==> src/rtl/arb_pkg.sv <==
// Shared types and defaults for the round-robin arbiter slice.
// The hold-limit feature is selected by the RR_ARB_HOLD_LIMIT_EN macro.
package arb_pkg;

  typedef enum logic {
    IDLE  = 1'b0,
    GRANT = 1'b1
  } arb_state_t;

  localparam int DEF_NUM_REQ  = 4;
  localparam int DEF_MAX_HOLD = 8;

  // hold_cnt is sized for the largest legal MAX_HOLD (255)
  localparam int HOLD_CNT_W   = 8;

endpackage

==> src/rtl/rr_arbiter_if.sv <==
// Requester-side bundle of the round-robin arbiter.
// The master modport is the requester side and the slave modport is the arbiter.
interface rr_arbiter_if
  import arb_pkg::*;
#(
  parameter int NUM_REQ = DEF_NUM_REQ
);
  localparam int ID_W = $clog2(NUM_REQ);

  logic [NUM_REQ-1:0] req;
  logic [NUM_REQ-1:0] grant;
  logic               grant_valid;
  logic [ID_W-1:0]    grant_id;
  logic               hold_expired;

  modport master (
    output req,
    input  grant,
    input  grant_valid,
    input  grant_id,
    input  hold_expired
  );

  modport slave (
    input  req,
    output grant,
    output grant_valid,
    output grant_id,
    output hold_expired
  );

endinterface

==> src/rtl/rr_arbiter_pick.sv <==
// Combinational round-robin picker: the first set bit of req_mask at or after ptr, wrapping.
// It returns a found flag, the winner index and the one-hot winner.
module rr_pick
  import arb_pkg::*;
#(
  parameter  int NUM_REQ = DEF_NUM_REQ,
  localparam int ID_W    = $clog2(NUM_REQ)
) (
  input  logic [NUM_REQ-1:0] req_mask,
  input  logic [ID_W-1:0]    ptr,
  output logic               found,
  output logic [ID_W-1:0]    winner_id,
  output logic [NUM_REQ-1:0] winner_onehot
);

  logic [NUM_REQ-1:0] rot_req;
  logic [ID_W-1:0]    rot_idx [NUM_REQ];

  // rot_req[gi] is the request that sits gi positions after ptr in search order
  for (genvar gi = 0; gi < NUM_REQ; gi++) begin : g_rot
    logic [ID_W:0] sum;
    assign sum          = {1'b0, ptr} + (ID_W+1)'(gi);
    assign rot_idx[gi]  = (sum >= (ID_W+1)'(NUM_REQ)) ? ID_W'(sum - (ID_W+1)'(NUM_REQ))
                                                      : sum[ID_W-1:0];
    assign rot_req[gi]  = req_mask[rot_idx[gi]];
  end

  always_comb begin
    found     = 1'b0;
    winner_id = '0;
    for (int i = NUM_REQ - 1; i >= 0; i--) begin
      if (rot_req[i]) begin
        found     = 1'b1;
        winner_id = rot_idx[i];
      end
    end
  end

  always_comb begin
    winner_onehot = '0;
    if (found) begin
      winner_onehot[winner_id] = 1'b1;
    end
  end

endmodule

==> src/rtl/rr_arbiter.sv <==
// Round-robin arbiter with registered one-hot grant and hold-while-asserted ownership.
// Defining RR_ARB_HOLD_LIMIT_EN adds forced rotation after MAX_HOLD cycles when others wait.
module rr_arbiter
  import arb_pkg::*;
#(
  parameter  int NUM_REQ  = DEF_NUM_REQ,
  parameter  int MAX_HOLD = DEF_MAX_HOLD,
  localparam int ID_W     = $clog2(NUM_REQ)
) (
  input  logic         clock,
  input  logic         reset,
  rr_arbiter_if.slave  bus
);

  arb_state_t         state_reg, state_next;
  logic [ID_W-1:0]    ptr_reg, ptr_next;
  logic [NUM_REQ-1:0] grant_reg, grant_next;
  logic [ID_W-1:0]    grant_id_reg, grant_id_next;
  logic               grant_valid_reg, grant_valid_next;
  logic               hold_expired_reg, hold_expired_next;

  logic               holder_req;
  logic               others_req;
  logic               force_rot;
  logic [NUM_REQ-1:0] pick_mask;
  logic               pick_found;
  logic [ID_W-1:0]    pick_id;
  logic [NUM_REQ-1:0] pick_onehot;

  assign holder_req = |(bus.req & grant_reg);
  assign others_req = |(bus.req & ~grant_reg);

`ifdef RR_ARB_HOLD_LIMIT_EN
  localparam logic [HOLD_CNT_W-1:0] HOLD_LAST = HOLD_CNT_W'(MAX_HOLD - 1);

  logic [HOLD_CNT_W-1:0] hold_cnt_reg, hold_cnt_next;

  assign force_rot = (state_reg == GRANT) && holder_req && others_req &&
                     (hold_cnt_reg == HOLD_LAST);
`else
  assign force_rot = 1'b0;
`endif

  // A forced rotation must not hand the grant straight back to the current holder
  assign pick_mask = force_rot ? (bus.req & ~grant_reg) : bus.req;

  rr_pick #(
    .NUM_REQ(NUM_REQ)
  ) u_pick (
    .req_mask      (pick_mask),
    .ptr           (ptr_reg),
    .found         (pick_found),
    .winner_id     (pick_id),
    .winner_onehot (pick_onehot)
  );

  always_comb begin
    logic new_grant;
    new_grant         = 1'b0;
    state_next        = state_reg;
    ptr_next          = ptr_reg;
    grant_next        = grant_reg;
    grant_id_next     = grant_id_reg;
    hold_expired_next = 1'b0;
`ifdef RR_ARB_HOLD_LIMIT_EN
    hold_cnt_next     = hold_cnt_reg;
`endif

    unique case (state_reg)
      IDLE: begin
        if (pick_found) begin
          new_grant = 1'b1;
        end
      end
      GRANT: begin
        if (force_rot) begin
          new_grant         = 1'b1;
          hold_expired_next = 1'b1;
        end else if (holder_req) begin
`ifdef RR_ARB_HOLD_LIMIT_EN
          if (hold_cnt_reg != HOLD_LAST) begin
            hold_cnt_next = hold_cnt_reg + HOLD_CNT_W'(1);
          end
`endif
        end else if (pick_found) begin
          new_grant = 1'b1;
        end else begin
          state_next    = IDLE;
          grant_next    = '0;
          grant_id_next = '0;
        end
      end
      default: begin
        state_next    = IDLE;
        grant_next    = '0;
        grant_id_next = '0;
      end
    endcase

    if (new_grant) begin
      state_next    = GRANT;
      grant_next    = pick_onehot;
      grant_id_next = pick_id;
      ptr_next      = (pick_id == ID_W'(NUM_REQ - 1)) ? '0 : pick_id + ID_W'(1);
`ifdef RR_ARB_HOLD_LIMIT_EN
      hold_cnt_next = '0;
`endif
    end

    grant_valid_next = |grant_next;
  end

  always_ff @(posedge clock) begin
    if (reset) begin
      state_reg        <= IDLE;
      ptr_reg          <= '0;
      grant_reg        <= '0;
      grant_id_reg     <= '0;
      grant_valid_reg  <= 1'b0;
      hold_expired_reg <= 1'b0;
    end else begin
      state_reg        <= state_next;
      ptr_reg          <= ptr_next;
      grant_reg        <= grant_next;
      grant_id_reg     <= grant_id_next;
      grant_valid_reg  <= grant_valid_next;
      hold_expired_reg <= hold_expired_next;
    end
  end

`ifdef RR_ARB_HOLD_LIMIT_EN
  always_ff @(posedge clock) begin
    if (reset) begin
      hold_cnt_reg <= '0;
    end else begin
      hold_cnt_reg <= hold_cnt_next;
    end
  end
`endif

  assign bus.grant        = grant_reg;
  assign bus.grant_id     = grant_id_reg;
  assign bus.grant_valid  = grant_valid_reg;
  assign bus.hold_expired = hold_expired_reg;

endmodule

==> src/flat_wrapper.sv <==
// flat-port wrapper written by rule: the top's interface ports become plain ports
module rr_arbiter_flat import arb_pkg::*;
#(
  parameter  int NUM_REQ  = DEF_NUM_REQ,
  parameter  int MAX_HOLD = DEF_MAX_HOLD,
  localparam int ID_W     = $clog2(NUM_REQ)
)
  (clock, reset, bus_req, bus_grant, bus_grant_valid, bus_grant_id, bus_hold_expired);
  rr_arbiter_if #(.NUM_REQ(NUM_REQ)) bus_i ();
  input  logic clock;
  input  logic reset;
  input wire logic [$bits(bus_i.req)-1:0] bus_req;
  output wire logic [$bits(bus_i.grant)-1:0] bus_grant;
  output wire logic [$bits(bus_i.grant_valid)-1:0] bus_grant_valid;
  output wire logic [$bits(bus_i.grant_id)-1:0] bus_grant_id;
  output wire logic [$bits(bus_i.hold_expired)-1:0] bus_hold_expired;
  assign bus_i.req = bus_req;
  assign bus_grant = bus_i.grant;
  assign bus_grant_valid = bus_i.grant_valid;
  assign bus_grant_id = bus_i.grant_id;
  assign bus_hold_expired = bus_i.hold_expired;
  rr_arbiter #(.NUM_REQ(NUM_REQ), .MAX_HOLD(MAX_HOLD)) u_core (.clock(clock), .reset(reset), .bus(bus_i));
endmodule
==> config.mk <==
export PLATFORM = ihp-sg13g2
export DESIGN_NAME = rr_arbiter_flat
export DESIGN_NICKNAME = d
export VERILOG_FILES = /design/src/rtl/arb_pkg.sv /design/src/rtl/rr_arbiter_if.sv /design/src/rtl/rr_arbiter_pick.sv /design/src/rtl/rr_arbiter.sv /design/src/flat_wrapper.sv
export SDC_FILE = /design/constraint.sdc
export NUM_CORES = 1
export LEC_CHECK = 0
export ABC_AREA = 1
export BUFFER_PORTS_ARGS = -buffer_cell sg13g2_buf_2
export CAP_MARGIN = 20
export CORE_AREA = 18 18 81 84
export CTS_BUF_LIST = sg13g2_buf_4 sg13g2_buf_8 sg13g2_buf_16
export CTS_CLUSTER_DIAMETER = 150
export DETAILED_ROUTE_END_ITERATION = 16
export DIE_AREA = 0 0 99 102
export GPL_TIMING_DRIVEN = 0
export SKIP_CTS_REPAIR_TIMING = 1
export SYNTH_ARGS = -nofsm -noshare
export SYNTH_HDL_FRONTEND = slang
export SYNTH_SLANG_ARGS = --single-unit
==> constraint.sdc <==
create_clock -name clock -period 1.5 [get_ports clock]
set_input_delay 0.15 -clock clock [delete_from_list [all_inputs] [get_ports clock]]
set_output_delay 0.15 -clock clock [all_outputs]
set_load 0.005 [all_outputs]
==> results.cfg, run 1 <==
[run_status]
outcome = finished, final reports clean

[sta]
finalMaxSlewViolations = 0
timing.fmax_mhz = 729
drv_fanout = 0
slew-limit-headroom = 0.932
hold_viol = 0
setup_viol = 0
fin_worst_skew_ns = 0.00320
period_share = 0.915
layout_setup_ws_ns = 0.127
layout_min_cycle_time_ns = 1.37
tightest_slew_ns = 0.171

[detailed_routing]
post_drt_wl_per_cell_um = 18.1
drt_iter0_drc = 71
drcViolationCount = 0
first_pass_iters = 4
routed_wl_um = 2500
postRouteAntennaNets = 0
num_vias = 742
drt-vias-per-instance = 5.38

[cells_and_area]
final_cell_mix = 24 x nand2_1, 11 x buf_2
drive_gt1_frac = 0.312
stdcell_area_um2 = 1670
diodes = 0
multi_input_area_um2 = 751
final_common_cell = nand2_1
seqCellArea_um2 = 492
largest_register_ff_count = 4
fill_cells = 276
syn_to_final_growth_pct = 19.6
fin_nets = 146

[global_routing]
grt_pass1_wl_um = 4280
antenna_found_initial = 0
grt_pass1_vias = 766
grt_max_degree = 9
overflow = 0
grtUsageTotal = 0.0384

[floorplan]
initial_utilization = 0.348
rows = 17
die_width_um = 99
io_pins = 14
die_area_um2 = 10100
tap_cells = 0
die_h_um = 102
core-area_um2 = 4010

[worst_setup_path]
path_class = flip-flop to flip-flop
endpoint_kind = flip-flop
timing.rr.end = u_core.bus.grant_valid$_SDFF_PP0_
r2r_cells = 14
startpoint_type = flip-flop
r2r-start = u_core.ptr_reg[0]$_SDFFE_PP0P_
crit_path_end = u_core.bus.grant_valid$_SDFF_PP0_
critPathMaxFanout = 8
worstSetupStartpoint = u_core.ptr_reg[0]$_SDFFE_PP0P_
cp.required_ns = 1.55
r2r_slack_ns = 0.13
cp.arrival_ns = 1.42

[placement]
place_congestion = 0.476
dp_hpwl_um = 2090
port_buffers = 11
dpl_cell_area_um2 = 1580
pre_cts_ws_ns = -0.158

[flow_run]
maxCapViolations = 0

[clocking]
cts_buffers = 3
clock-sinks = 10
clk_pin_slew_ns = 0.04
ctsLongestPathBuffers = 2
h-tree-depth = 1
clkLatencyLatePin_ns = 0.17
root_buffer = buf_4
cts_tree = built

[yosys]
yosysSeqAreaShare = 0.351
syn_inst = 110
ys_warn_count = 1
ys_types = 23
synthTopCellsByArea = dfrbpq_1 35%, nand2_1 13%, nor2_1 6.2%
synth_area_um2 = 1400
yosys.area.top_type = dfrbpq_1
synth_seq_cells = 10
syn_area_per_cell_um2 = 12.7
synth_top_cell_area_share = 0.351

[power]
leakagePower_nw = 151
peakVddDrop_uv = 16200
power_density_nw_per_um2 = 874

[worst_hold_path]
hold_start = reset
holdCritPathClass = primary input to flip-flop
hold_depth = 2
per-stage QoR:
step	total power, W	hold WS (ns)	utilization	std cells	TNS, ns
6_report	0.00146	0.134	0.416	138	0
2_1_floorplan	0.00111	0.297	-	119	0
5_1_grt	0.00159	0.139	0.416	138	-0.00601
3_3_place_gp	0.00126	0.305	0.389	130	0
4_1_cts	0.00143	0.128	0.405	136	-0.614
3_5_place_dp	0.00130	0.305	0.395	133	-0.471
per-layer routing:
layer	GRT usage	routed length [µm]
Metal5	0	0
Metal4	0.00188	184
Metal3	0.0598	1120
Metal2	0.0954	1200
cells by family after synthesis:
logic type,after synthesis,synth area share
compound gates,14,0.0962
xor+xnor,2,0.0208
buf+inv,16,0.109
flops,10,0.351
other cells,2,0.0104
simple gates,66,0.412
worst min path at each step:
stage	slack [ns]	to
6_report	0.13	u_core.bus.grant_id[0]$_SDFFE_PP0P_
5_1_grt	0.14	u_core.bus.grant_id[0]$_SDFFE_PP0P_
4_1_cts	0.13	u_core.bus.grant_id[0]$_SDFFE_PP0P_
3_5_place_dp	0.31	u_core.bus.grant_id[0]$_SDFFE_PP0P_
3_3_place_gp	0.31	u_core.bus.grant_id[0]$_SDFFE_PP0P_
2_1_floorplan	0.30	u_core.bus.grant_id[0]$_SDFFE_PP0P_
Yosys cell counts (all sizes together):
| master | count |
|---|---|
| a22oi | 1 |
| xor2 | 1 |
| nor2 | 20 |
| nor3 | 4 |
| o21ai | 4 |
| tielo | 1 |
| buf | 4 |
| inv | 12 |
| and2 | 2 |
| xnor2 | 1 |
| dfrbpq | 10 |
| tiehi | 1 |
| a21oi | 9 |
| nand3 | 8 |
| nand2 | 31 |
| nor2b | 1 |
critical path, stage by stage, from the launching register on:
cell	delay, ns
dfrbpq_2	0.21
buf_16	0.08
buf_4	0.11
nand2_1	0.06
nand2_1	0.06
and2_2	0.12
nand2_2	0.06
nand2_2	0.06
buf_8	0.08
buf_4	0.10
inv_1	0.05
nand3_1	0.06
nand2_1	0.06
nor2_1	0.08
a21oi_2	0.06
report_power, final:
part / switching [W] / internal (W)
sequential: 0.0000480 / 0.000504
combinational: 0.000422 / 0.000355
clock: 0.0000568 / 0.0000733
total: 0.000527 / 0.000932
area by class of cell:
type                       count  area share
tie                           11      0.0478
timing repair buffer          16      0.0902
clock buffer                   3      0.0261
multi-input combinational     82       0.450
sequential                    10       0.295
inverter                      12      0.0413
buffer                         4      0.0500
(Power assumes the default switching activity.)
==> run 2, diff against run 1 <==
--- a/config.mk
+++ b/config.mk
@@ -14,7 +14,9 @@
 export DETAILED_ROUTE_END_ITERATION = 16
 export DIE_AREA = 0 0 99 102
 export GPL_TIMING_DRIVEN = 0
+export PLACE_DENSITY_LB_ADDON = 0.2
 export SKIP_CTS_REPAIR_TIMING = 1
 export SYNTH_ARGS = -nofsm -noshare
 export SYNTH_HDL_FRONTEND = slang
 export SYNTH_SLANG_ARGS = --single-unit
+export TNS_END_PERCENT = 20
==> run 2 against run 1 <==
  * Sequential share of layout area down 0.25 points
  * Critical path depth unchanged
  * Setup slack worse by 0.029 ns
  * Worst hold slack worse by 0.0073 ns
  * Combinational power up 2.8%
  * Highest routed layer unchanged
  * Flip-flop and latch count unchanged
==> results.cfg, run 2 (synthesized netlist as in run 1, its figures left out) <==
[sta]
tightest_slew_ns = 0.152
period_share = 0.935
fin_worst_skew_ns = 0.00179
hold_viol = 0
drv_fanout = 0
holdWs_ns = 0.126
layout_min_cycle_time_ns = 1.40
timing.fmax_mhz = 713
setup_viol = 0
tns_ns = 0
layout_setup_ws_ns = 0.0981
finalMaxSlewViolations = 0
slew-limit-headroom = 0.939

[cells_and_area]
drive_gt1_frac = 0.307
final_common_cell = nand2_1
fin_nets = 148
diodes = 0
syn_to_final_growth_pct = 20.7
final_cell_mix = 23 x nand2_1, 11 x nor2_1, 11 x buf_2
utilization = 0.420
fill_cells = 279
largest_register_ff_count = 4
final_cells = 140

[worst_setup_path]
critPathMaxFanout = 8
cp.arrival_ns = 1.44
path_class = flip-flop to flip-flop
startpoint_type = flip-flop
cp.required_ns = 1.54
endpoint_kind = flip-flop

[clocking]
clock-sinks = 10
clk_pin_slew_ns = 0.04
root_buffer = buf_4
clkLatencyLatePin_ns = 0.17
h-tree-depth = 1
ctsLongestPathBuffers = 2
cts_tree = built
cts_buffers = 3

[global_routing]
grt_pass1_vias = 742
overflow = 0
grt_max_degree = 9
antenna_found_initial = 0
grtUsageTotal = 0.0383
grt_pass1_wl_um = 4300

[power]
swShare = 0.362
p_int_w = 0.000944
switching_power_w = 0.000536
power_density_nw_per_um2 = 879
pwr-share-clk = 0.088
peakVddDrop_uv = 6840
power.share.combinational = 0.540
leakagePower_nw = 149
power_frac_seq = 0.372

[floorplan]
io_pins = 14
rows = 17
tap_cells = 0
die_area_um2 = 10100
initial_utilization = 0.348
die_width_um = 99
die_h_um = 102
core-area_um2 = 4010

[placement]
pre_cts_ws_ns = -0.159
placed_cells = 133
place_congestion = 0.472
dp_hpwl_um = 2130
port_buffers = 11

[detailed_routing]
drt-vias-per-instance = 5.06
drcViolationCount = 0
routed_wl_um = 2590
num_vias = 709
post_drt_wl_per_cell_um = 18.5
first_pass_iters = 4
drt_iter0_drc = 34
postRouteAntennaNets = 0

[flow_run]
maxCapViolations = 0

[run_status]
outcome = finished, final reports clean

[worst_hold_path]
holdCritPathClass = primary input to flip-flop
## run 2: cell count changes in the layout (fill, tap and decap cells not counted), sizes merged
cell / change
buf: +2
## run 2: through the flow
stage                     power (W)  instance area, µm²
after global placement      0.00127                1560
final                       0.00148                1680
after detailed placement    0.00129                1580
after CTS                   0.00143                1630
after floorplan             0.00111                1460
after global routing        0.00162                1680
## run 2: power by group through the flow
stage               Clock [W]  Combinational (W)  Sequential [W]
detailed placement          0           0.000740        0.000555
global placement            0           0.000722        0.000553
CTS                  0.000137           0.000745        0.000551
floorplan                   0           0.000564        0.000547
global route         0.000146           0.000911        0.000562
finish               0.000130           0.000800        0.000551
## run 2: layout make-up
type	instances	area [µm²]	share of cell area
flip-flops and latches	10	492	0.292
tie cells	11	79.8	0.0474
inverters	12	68.9	0.0409
repair buffers	18	165	0.0981
clock buffers	3	43.5	0.0259
multi-input cells	82	751	0.446
plain buffers	4	83.5	0.0496
## run 2: path summary, 6_finish.rpt
kind | from | to | slack, ns | cells after the start
worst max-delay path | u_core.ptr_reg[0]$_SDFFE_PP0P_ | u_core.bus.grant_valid$_SDFF_PP0_ | 0.1 | 14
worst min-delay path | reset | u_core.bus.grant_id[0]$_SDFFE_PP0P_ | 0.13 | 2
worst max register to register | u_core.ptr_reg[0]$_SDFFE_PP0P_ | u_core.bus.grant_valid$_SDFF_PP0_ | 0.1 | 14
worst min register to register | u_core.bus.grant_id[0]$_SDFFE_PP0P_ | u_core.bus.grant_id[0]$_SDFFE_PP0P_ | 0.31 | 2
## run 2: per-layer routing
layer	vias up	global-route usage	routed length, µm
Metal5	-	0	0
Metal4	0	0	40
Metal3	9	0.0576	1100
Metal2	296	0.0997	1450
Metal1	404	-	-
## run 2: critical path, stage by stage (launching register included)
cell	delay, ns
dfrbpq_2	0.21
buf_16	0.08
buf_4	0.11
nor2_2	0.05
nor2_1	0.09
nor2_1	0.06
nand2_2	0.05
nand2_2	0.08
buf_8	0.10
buf_4	0.09
inv_1	0.05
nand3_1	0.14
nand2_1	0.07
nor2_2	0.04
a21oi_2	0.06
